$ cat src/rtl/seq_pattern_tx.sv
// seq_pattern_tx: serializes words MSB-first onto x_out and tracks a non-overlapping Mealy 101 detector reference.
// Ports:
//    clk, rst             clock and synchronous active-high reset
//    data_in, len_in      word to serialize and its length in bits (clamped to DATA_W)
//    valid_in, ready_out  word handshake, accepted only in IDLE
//    x_out, x_valid       serial bit stream and its qualifier
//    done                 one-cycle end-of-word pulse
//    exp_z, match_count   expected registered 101 detection and saturating match count
module seq_pattern_tx #(
   parameter int DATA_W = 8,
   parameter int LEN_W  = $clog2(DATA_W) + 1
) (
   input  logic              clk,
   input  logic              rst,
   input  logic [DATA_W-1:0] data_in,
   input  logic [LEN_W-1:0]  len_in,
   input  logic              valid_in,
   output logic              ready_out,
   output logic              x_out,
   output logic              x_valid,
   output logic              done,
   output logic              exp_z,
   output logic [7:0]        match_count
);
   localparam logic [1:0] IDLE = 2'd0, SHIFT = 2'd1, DONE = 2'd2;
   localparam logic [1:0] M0 = 2'd0, M1 = 2'd1, M2 = 2'd2;
   localparam logic [LEN_W-1:0] MAX_LEN = LEN_W'(DATA_W);
   logic [1:0] state, next_state, m, m_next;
   logic [DATA_W-1:0] shreg;
   logic [LEN_W-1:0] cnt, len_c;
   logic hs, det;
   assign hs = valid_in && ready_out;
   assign len_c = (len_in > MAX_LEN) ? MAX_LEN : len_in;
   always_ff @(posedge clk)
      state <= rst ? IDLE : next_state;
   always_comb begin
      next_state = (state == IDLE)  ? (hs ? ((len_c == '0) ? DONE : SHIFT) : IDLE) :
                   (state == SHIFT) ? ((cnt == LEN_W'(1)) ? DONE : SHIFT) : IDLE;
   end
   always_comb begin
      ready_out = (state == IDLE);
      x_valid   = (state == SHIFT);
      x_out     = (state == SHIFT) && shreg[DATA_W-1];
      done      = (state == DONE);
   end
   // Left-align the word so the top bit is always the next one out; cnt holds bits remaining.
   always_ff @(posedge clk) begin
      if (hs) begin
         shreg <= data_in << (MAX_LEN - len_c);
         cnt   <= len_c;
      end else if (state == SHIFT) begin
         shreg <= shreg << 1;
         cnt   <= cnt - LEN_W'(1);
      end
   end
   // Reference detector sees every cycle's x_out, so idle and gap zeros flush partial matches.
   always_comb begin
      det    = (m == M2) && x_out;
      m_next = (m == M0) ? (x_out ? M1 : M0) :
               (m == M1) ? (x_out ? M1 : M2) : M0;
   end
   always_ff @(posedge clk) begin
      if (rst) begin
         m           <= M0;
         exp_z       <= 1'b0;
         match_count <= 8'd0;
      end else begin
         m     <= m_next;
         exp_z <= det;
         if (det && match_count != 8'hFF) match_count <= match_count + 8'd1;
      end
   end
endmodule

$ cat config.mk
export PLATFORM = asap7
export DESIGN_NAME = seq_pattern_tx
export DESIGN_NICKNAME = d
export VERILOG_FILES = /design/src/rtl/seq_pattern_tx.sv
export SDC_FILE = /design/constraint.sdc
export NUM_CORES = 1
export LEC_CHECK = 0
export BUFFER_PORTS_ARGS = -buffer_cell BUFx4_ASAP7_75t_R
export CORE_ASPECT_RATIO = 0.8
export CORE_MARGIN = 1
export CORE_UTILIZATION = 57
export CORNER = WC
export DETAILED_ROUTE_END_ITERATION = 10
export PLACE_DENSITY = 0.91
export SYNTH_ARGS = -nofsm -noshare
export SYNTH_HDL_FRONTEND = slang
export SYNTH_SLANG_ARGS = --single-unit
$ cat constraint.sdc
# times in ps, capacitances in fF
create_clock -name clk -period 414 [get_ports clk]
set_input_delay 0 -clock clk [delete_from_list [all_inputs] [get_ports clk]]
set_output_delay 0 -clock clk [all_outputs]
set_load 3 [all_outputs]
### Yosys cells after proc, flatten, opt, wreduce, memory -nomap -nowiden

Index checks and enable logic that the tools add are counted.

* add/sub/neg operators: 3
* order comparisons: 1
* equality and inequality tests: 6
* shift-type cells: 1
* multiplexer cells: 14
* reductions and logical operators: 8

Operators by type and width (count)
* 2-bit 2-to-1 mux: 8
* 8-bit 2-to-1 mux: 2
* 4-bit 2-to-1 mux: 3
* 8-bit by 1-bit adder with 8-bit output, second input constant: 1
* 8-bit inequality test, second input constant: 1
* 8-bit by 4-bit << shifter with 8-bit output: 1
* 2-bit by 1-bit equality test with 1-bit output, second input constant: 2
* 2-bit equality test, second input constant: 2
* 4-bit by 1-bit equality test with 1-bit output, second input constant: 1
* 4-bit greater-than comparator, second input constant: 1
* 1-bit logical AND: 4
* 2-bit zero test: 2
* 4-bit zero test: 1
* 4-bit by 1-bit subtractor with 4-bit output, second input constant: 1
* 4-bit subtractor, first input constant: 1
* 2-bit nonzero test: 1
* 1-bit 2-to-1 mux: 1

* register bits: 25
* word-level logic and storage cells: 39

### Logic depth before layout (Yosys ltp)

Gate-level depths: netlist of the first run.

* depth after elaboration: 6
* mapped depth: 7
* mapped depth without buffers: 5

### Worst setup path after synthesis of the first run

OpenSTA, ideal clock, no wires.

* path type: register -> register
* start point: register state[1]
* end point: register match_count[3]
* arrival time: 362.7 ps
* path slack: 23.4 ps
* stages on the path, launching flop included: 7
* buffers on the path: 1
* cell sequence: DFFHQNx1 INVx1 OR5x1 BUFx3 OR5x1 XNOR2x1 AND2x4

* longest elaborated chain between the ends: 4

Ends and longest elaborated chain
* start: declaration: line 28 `logic [1:0] state, next_state, m, m_next;`
* start signal: assignment: line 35 `state <= rst ? IDLE : next_state;`
* 2-bit by 1-bit equality test with 1-bit output: line 43 `x_out = (state == SHIFT) && shreg[DATA_W-1];`
* 1-bit logical AND: line 43
* 1-bit logical AND: line 58 `det = (m == M2) && x_out;`
* 1-bit logical AND: line 70 `if (det && match_count != 8'hFF) match_count <= match_count + 8'd1;`
* end signal: assignment: line 70
* end: declaration: line 23 `output logic [7:0] match_count`

Every way passes these cells.
A chain may end at the register's enable or synchronous reset.

### Worst setup path after layout of the first run

Same ends and word-level chain as after synthesis.

==> flow_summary.yaml, run 1 <==
placed_design:
  dp.cells: 250
  gp_congestion: 0.518
  postPlaceCellArea_um2: 26.0
  port_buffers: 27
  dp_hpwl_um: 347
synth:
  synth-main-ff-cell: "DFFHQNx1"
  synth_fp_nets: 201
  synth.distinct_cells: 33
  syn-cell-area_um2: 22.5
  synthTopCellsByArea: "DFFHQNx1, AND3x1, AO21x1, OA21x2, INVx1"
  async_reset_ff_share_pct: 0
  yosysTopAreaCellShare_pct: 32.4
  synth_largest_area_cell: "DFFHQNx1"
  ys_warn_count: 1
  synthCells: 186
  synth_seq_area_share_pct: 32.4
  avgSynthCellArea_um2: 0.121
  synth.ff_latch_count: 25
worst_setup_path:
  reg2reg_setup_slack_ps: 8
  worstRegToRegCells: 5
  r2r-start: "state[1]"
  regToRegEndpoint: "match_count[3]"
  worst_ep_required_time_ps: 470
  cp-start-kind: "flip-flop"
  crit_path_max_fanout: 6
  endpoint_kind: "flip-flop"
  path_class: "reg -> reg"
  crit_arrival_ps: 462
finish:
  fin_area_um2: 27.5
  finalNonFillerCells: 270
  drive_gt1_share_pct: 38.3
  insertedDiodeCount: 0
  final_core_util_pct: 73.0
  syn_to_final_growth_pct: 22.3
  fin_nets: 246
power:
  fin_total_pwr_w: 0.000167
  ir_drop_mv: 1.78
  power_density_nw_per_um2: 6090
  p_leak_nw: 345
flow_run:
  drv_cap: 0
die:
  die_width_um: 9.02
  die_area_um2: 68.7
  start_util_pct: 59.7
  rows: 20
  io_pins: 28
  core_um2: 37.6
  die_h_um: 7.62
outcome:
  status: "completed"
drt:
  viasPerCell: 6.87
  route.detailed.drc: 0
  ant_nets: 0
  drtIter0Drc: 67
  routed_wl_um: 457
  vias: 1854
  first_pass_iters: 4
  wire_per_inst_um: 1.69
clocking:
  cts_buffer_depth: 2
  cts_sinks: 25
  numCtsBuffers: 3
  tritoncts: "built"
  clk_pin_slew_ps: 62
  root_buffer: "BUFx2"
  cts-resized-gates: 0
  htree_levels: 1
  insertion_delay_ps: 74
timing:
  fmaxAchievable_ghz: 2.46
  finalCritPeriodShare_pct: 98.1
  slew_violations: 0
  fin_setup_tns_ps: 0
  fin_skew_ps: 6.82
  hold_viol: 0
  period_needed_ps: 406
  tightest_slew_ps: 133
  slew-limit-headroom_pct: 58.5
  setup_viol: 0
global_routing:
  grt_max_degree: 17
  grt_pass1_vias: 1768
  grt_pass1_wl_um: 748
  grt_usage_pct: 8.33
  overflow: 0
hold_path:
  hold_path_startpoint: "data_in[2]"
  hold_end: "shreg[2]"
  hold_depth: 4
  hold_class: "in -> reg"
==> report_power, final <==
group	internal, W	switching [W]
clock network	0.00000769	0.0000162
logic	0.0000337	0.0000279
registers	0.0000735	0.00000793
total	0.000115	0.0000520
==> worst max-delay path by stage <==
stage	start	end
after floorplan	state[1]	match_count[3]
after global placement	state[1]	match_count[3]
after detailed placement	state[1]	match_count[3]
after CTS	state[1]	match_count[3]
after global routing	state[1]	match_count[3]
final	state[1]	match_count[3]
==> kinds of logic (layout without fill, tap and decap cells) <==
group                     count (synthesis)  in the layout  synth area share, %
and+or+nand+nor                          66             66                 28.9
DFF                                      25             25                 32.4
buffers and inverters                    37             81                 9.21
xor gates and xnor gates                  4              4                 2.99
AOI/OAI and AO/OA                        54             54                 26.5
==> registers in the layout, summed over array words and instances (netlist names) <==
name	count
match_count	8
exp_z	1
shreg	8
state	2
cnt	4
m	2
==> critical path, stage by stage, from the launching register on <==
cell and delay [ps]:
DFFHQNx1 109, INVx1 26, OR5x1 102, OR5x1 93, XNOR2x1 25, AND2x4 31
==> through the flow <==
| stage | hold WS, ps | worst slack, ps |
|---|---|---|
| 2_1_floorplan | -5.12 | 23.4 |
| 3_3_place_gp | 34.4 | 26.2 |
| 3_5_place_dp | 35.7 | 18.5 |
| 4_1_cts | 0.585 | 8.14 |
| 5_1_grt | 3.70 | -0.285 |
| 6_report | 7.13 | 7.70 |
==> layout by cell type (no fill, tap or decap), drive strengths merged, types with 2 or more instances in the layout <==
cell and instances:
OR3 7, AO21 17, AO221 2, AOI21 6
OR2 2, XNOR2 4, NOR3 3, OA21 12
OR5 2, NAND2 8, NOR2 6, AND3 20
OAI21 2, OR4 6, INV 27, AND4 2
AND2 10, DFFHQN 25, BUF 54, OA211 3
AO32 6
==> final cells by class <==
class	count	area, µm²
Clock buffer	4	0.292
Sequential cell	25	7.29
Tap cell	40	1.17
Multi-Input combinational cell	124	13.1
Timing Repair Buffer	50	4.43
Fill cell	172	10.1
Inverter	27	1.18
==> timing repair <==
| action | in CTS | in global routing |
|---|---|---|
| endpoints found under the hold margin | 14 | 1 |
| endpoints found under the setup margin | 0 | 1 |
| setup buffers | 0 | 1 |
| hold buffers | 14 | 1 |
==> routing by layer <==
metal / vias up / wire [µm] / track usage [%]
M5: 0 / 24 / 2.60
M1: 740 / - / -
M7: - / 0 / 0
M2: 944 / 153 / 18.6
M3: 141 / 223 / 16.9
M4: 29 / 55 / 2.57
M6: 0 / 0 / 0
==> cells in the mapped netlist, drive strengths merged, types with 4 or more instances <==
master  number
AND2        10
AND3        20
AO21        17
AO32         6
AOI21        6
BUF         10
DFFHQN      25
INV         27
NAND2        8
NOR2         6
OA21        12
OR3          7
OR4          6
XNOR2        4
No activity file was read; power rests on OpenSTA's default activity.
==> inputs of run 2 (changes only) <==
- BUFFER_PORTS_ARGS: -buffer_cell BUFx4_ASAP7_75t_R -> -buffer_cell BUFx2_ASAP7_75t_R
- clock period: 414 -> 460 ps (I/O delays scaled with it)
==> flow_summary.yaml, run 2 (same netlist as run 1, synthesis figures left out) <==
outcome:
  status: "completed"
die:
  core_um2: 37.6
  die_area_um2: 68.7
  die_width_um: 9.02
  start_util_pct: 59.7
  die_h_um: 7.62
  io_pins: 28
  rows: 20
finish:
  final_cell_mix: "BUFx2, INVx1, DFFHQNx1"
  largest_registers: "match_count x8, shreg x8, cnt x4"
  syn_to_final_growth_pct: 17.7
  fill_cells: 191
  insertedDiodeCount: 0
  finalNonFillerCells: 265
  layout_commonest_cell: "BUFx2"
  drive_gt1_share_pct: 36.9
  fin_nets: 241
global_routing:
  grt_usage_pct: 7.77
  grt_pass1_vias: 1584
  grt_pass1_wl_um: 695
  grt_max_degree: 17
  overflow: 0
drt:
  routed_wl_um: 423
  first_pass_iters: 3
  ant_nets: 0
  route.detailed.drc: 0
  viasPerCell: 6.86
  drtIter0Drc: 63
  vias: 1818
  wire_per_inst_um: 1.60
timing:
  tightest_slew_ps: 140
  slew-limit-headroom_pct: 56.3
  fin_setup_tns_ps: 0
  hold_viol: 0
  fmaxAchievable_ghz: 2.36
  fin_skew_ps: 9.29
  period_needed_ps: 424
  finalCritPeriodShare_pct: 92.2
  setup_viol: 0
  rsz0062_at_grt: "no"
  slew_violations: 0
hold_path:
  hold_class: "in -> reg"
worst_setup_path:
  endpoint_kind: "flip-flop"
  path_class: "reg -> reg"
  slowest_stage: "OR5x1"
  crit_top_cell: "OR5x1"
  crit_chain: "INVx1 -> OR5x1 -> OR5x1 -> XNOR2x1 -> AND2x4"
  cp-start-kind: "flip-flop"
  slowest_delay_ps: 114
  crit_path_max_fanout: 8
  reg2reg_setup_slack_ps: 36
  worst_ep_required_time_ps: 518
  crit_arrival_ps: 482
flow_run:
  drv_cap: 0
clocking:
  root_buffer: "BUFx2"
  cts_buffer_depth: 2
  postCtsSetupBuffers: 0
  hold_buffers: 17
  numCtsBuffers: 3
  insertion_delay_ps: 77
  clk_pin_slew_ps: 70
  tritoncts: "built"
  htree_levels: 1
  cts_sinks: 25
  cts-resized-gates: 0
power:
  ir_drop_mv: 1.97
  p_leak_nw: 308
  power_density_nw_per_um2: 5850
placed_design:
  dp_hpwl_um: 309
  dp.cells: 244
  port_buffers: 27
  gp_congestion: 0.483
[run 2: critical path: cells and delay by family, from the launching register on]
| kind | cells | cell delay (ps) |
|---|---|---|
| AND/OR/NAND/NOR | 3 | 239 |
| XOR/XNOR | 1 | 25 |
| flip-flops | 1 | 113 |
| buffers and inverters | 1 | 27 |
[run 2: routing by layer]
| layer | routed length [µm] | part of all wire [%] | GRT usage, % |
|---|---|---|---|
| M4 | 45 | 11 | 2.51 |
| M5 | 23 | 5.4 | 2.79 |
| M7 | 0 | 0 | 0 |
| M3 | 193 | 46 | 14.0 |
| M2 | 160 | 38 | 19.1 |
| M6 | 0 | 0 | 0 |
[run 2: where the power goes]
group | switching (W) | internal (W) | leakage, nW
Combinational | 0.0000244 | 0.0000285 | 232
Clock | 0.0000157 | 0.0000125 | 7.07
Sequential | 0.00000702 | 0.0000662 | 69.4
[run 2: final timing paths]
check / depth (start not counted) / start / end
hold / removal: 5 / rst / exp_z
hold reg to reg: 1 / shreg[2] / shreg[2]
setup reg to reg: 5 / state[1] / match_count[3]
setup / recovery: 5 / state[1] / match_count[3]
[run 2: metrics by stage]
| stage | hold slack [ps] | setup slack (ps) | area (µm²) | utilization [%] | total power, W |
|---|---|---|---|---|---|
| final | 6.61 | 35.7 | 26.4 | 70.3 | 0.000155 |
| after global routing | 5.33 | 23.6 | 26.4 | 70.3 | 0.000158 |
| after CTS | 6.43 | 40.3 | 26.4 | 70.3 | 0.000154 |
| after detailed placement | 33.5 | 53.1 | 24.8 | 65.9 | 0.000125 |
| after global placement | 32.1 | 57.2 | 24.8 | 65.9 | 0.000124 |
| after floorplan | -5.12 | 69.4 | 22.5 | - | 0.000118 |
[run 2: layout make-up]
type | count | area (µm²) | share of cell area, %
inverters | 27 | 1.18 | 4.47
multi-input cells | 124 | 13.1 | 49.6
clock buffers | 4 | 0.423 | 1.60
repair buffers | 45 | 3.28 | 12.4
well taps | 40 | 1.17 | 4.41
flip-flops and latches | 25 | 7.29 | 27.6
==> inputs of run 3 (changes only) <==
- BUFFER_PORTS_ARGS: -buffer_cell BUFx2_ASAP7_75t_R -> -buffer_cell BUFx4_ASAP7_75t_R
==> flow_summary.yaml, run 3 (same netlist as run 1, synthesis figures left out) <==
outcome:
  status: "completed"
die:
  die_h_um: 7.62
  start_util_pct: 59.7
  die_area_um2: 68.7
  die_width_um: 9.02
  rows: 20
  core_um2: 37.6
  io_pins: 28
power:
  pwr-share-seq_pct: 49.1
  power_frac_comb_pct: 36.4
  switching_power_w: 0.0000461
  clkPwrFrac_pct: 14.5
  power_density_nw_per_um2: 5560
  ir_drop_mv: 2.15
  p_int_w: 0.000103
  p_leak_nw: 334
  swShare_pct: 30.9
hold_path:
  hold_depth: 4
  hold_class: "in -> reg"
clocking:
  hold_buffers: 14
  htree_levels: 1
  cts_sinks: 25
  root_buffer: "BUFx2"
  insertion_delay_ps: 75
  cts_buffer_depth: 2
  postCtsSetupBuffers: 0
  cts-resized-gates: 0
  clk_pin_slew_ps: 67
  numCtsBuffers: 3
  tritoncts: "built"
placed_design:
  dp_hpwl_um: 333
  port_buffers: 27
  preCtsSetupSlack_ps: 50.4
  postPlaceCellArea_um2: 25.6
  gp_congestion: 0.518
  dp.cells: 244
finish:
  final_core_util_pct: 71.5
  finalNonFillerCells: 262
  final_cell_mix: "INVx1, BUFx4, DFFHQNx1"
  fin_area_um2: 26.9
  fin_nets: 238
  drive_gt1_share_pct: 36.0
  fill_cells: 199
  insertedDiodeCount: 0
  syn_to_final_growth_pct: 19.7
  largest_registers: "match_count x8, shreg x8, cnt x4"
timing:
  setup_viol: 0
  slew_violations: 0
  fmaxAchievable_ghz: 2.34
  timing.final.ws_setup_ps: 31.9
  period_needed_ps: 428
  rsz0062_at_grt: "no"
  fin_setup_tns_ps: 0
  slew-limit-headroom_pct: 58.4
  hold_viol: 0
  tightest_slew_ps: 133
  finalCritPeriodShare_pct: 93.1
  fin_skew_ps: 10.1
global_routing:
  grt_pass1_vias: 1722
  grt_usage_pct: 8.06
  grt_pass1_wl_um: 722
  overflow: 0
  grt_max_degree: 17
worst_setup_path:
  worstRegToRegCells: 5
  crit_path_max_fanout: 8
  cp-start-kind: "flip-flop"
  endpoint_kind: "flip-flop"
  worst_ep_required_time_ps: 514
  path_class: "reg -> reg"
  crit_arrival_ps: 482
drt:
  route.detailed.drc: 0
  viasPerCell: 6.88
  wl_m2_um: 150
  wire_per_inst_um: 1.65
  first_pass_iters: 3
  m3_length_um: 211
  drtIter0Drc: 31
  wl_m4_um: 48
  top_layer_used: "M5"
  routed_wl_um: 433
  vias: 1802
  ant_nets: 0
flow_run:
  drv_cap: 0
run 3: cell types whose count changed in the layout (fill, tap and decap cells not counted):
cell,previous run,this run
BUFx4,0,27
BUFx2,48,19
BUFx10,1,0
run 3: metrics by stage:
step	total power, W	hold slack (ps)
2_1_floorplan	0.000118	-5.12
3_5_place_dp	0.000127	34.6
5_1_grt	0.000154	4.15
4_1_cts	0.000149	4.94
3_3_place_gp	0.000125	34.3
6_report	0.000149	7.19
run 3: per-layer routing:
metal / global-route usage, % / vias up
M1: - / 723
M2: 18.2 / 932
M3: 15.8 / 118
M4: 2.94 / 29
M5: 2.47 / 0
M6: 0 / 0
M7: 0 / -
run 3: final timing paths:
path	from	endpoint	slack, ps
max	state[1]	match_count[3]	32
min	data_in[1]	shreg[1]	7
max reg2reg	state[1]	match_count[3]	32
min reg2reg	shreg[1]	shreg[1]	78
run 3: power by group through the flow:
| stage | clock (W) | sequential (W) | combinational [W] |
|---|---|---|---|
| finish | 0.0000217 | 0.0000734 | 0.0000543 |
| detailed placement | 0 | 0.0000757 | 0.0000509 |
| CTS | 0.0000215 | 0.0000734 | 0.0000542 |
| floorplan | 0 | 0.0000745 | 0.0000434 |
| global route | 0.0000231 | 0.0000741 | 0.0000569 |
| global placement | 0 | 0.0000752 | 0.0000499 |
run 3: critical path: stages, from the launching register on:
cell      delay (ps)
DFFHQNx1         113
INVx1             26
OR5x1            114
OR5x1             95
XNOR2x1           26
AND2x4            31
run 3: layout make-up:
cell class | count | area (µm²) | area share, %
sequential | 25 | 7.29 | 27.1
inverter | 27 | 1.18 | 4.39
tap | 40 | 1.17 | 4.34
clock buffer | 4 | 0.292 | 1.08
timing repair buffer | 42 | 3.85 | 14.3
multi-input combinational | 124 | 13.1 | 48.8
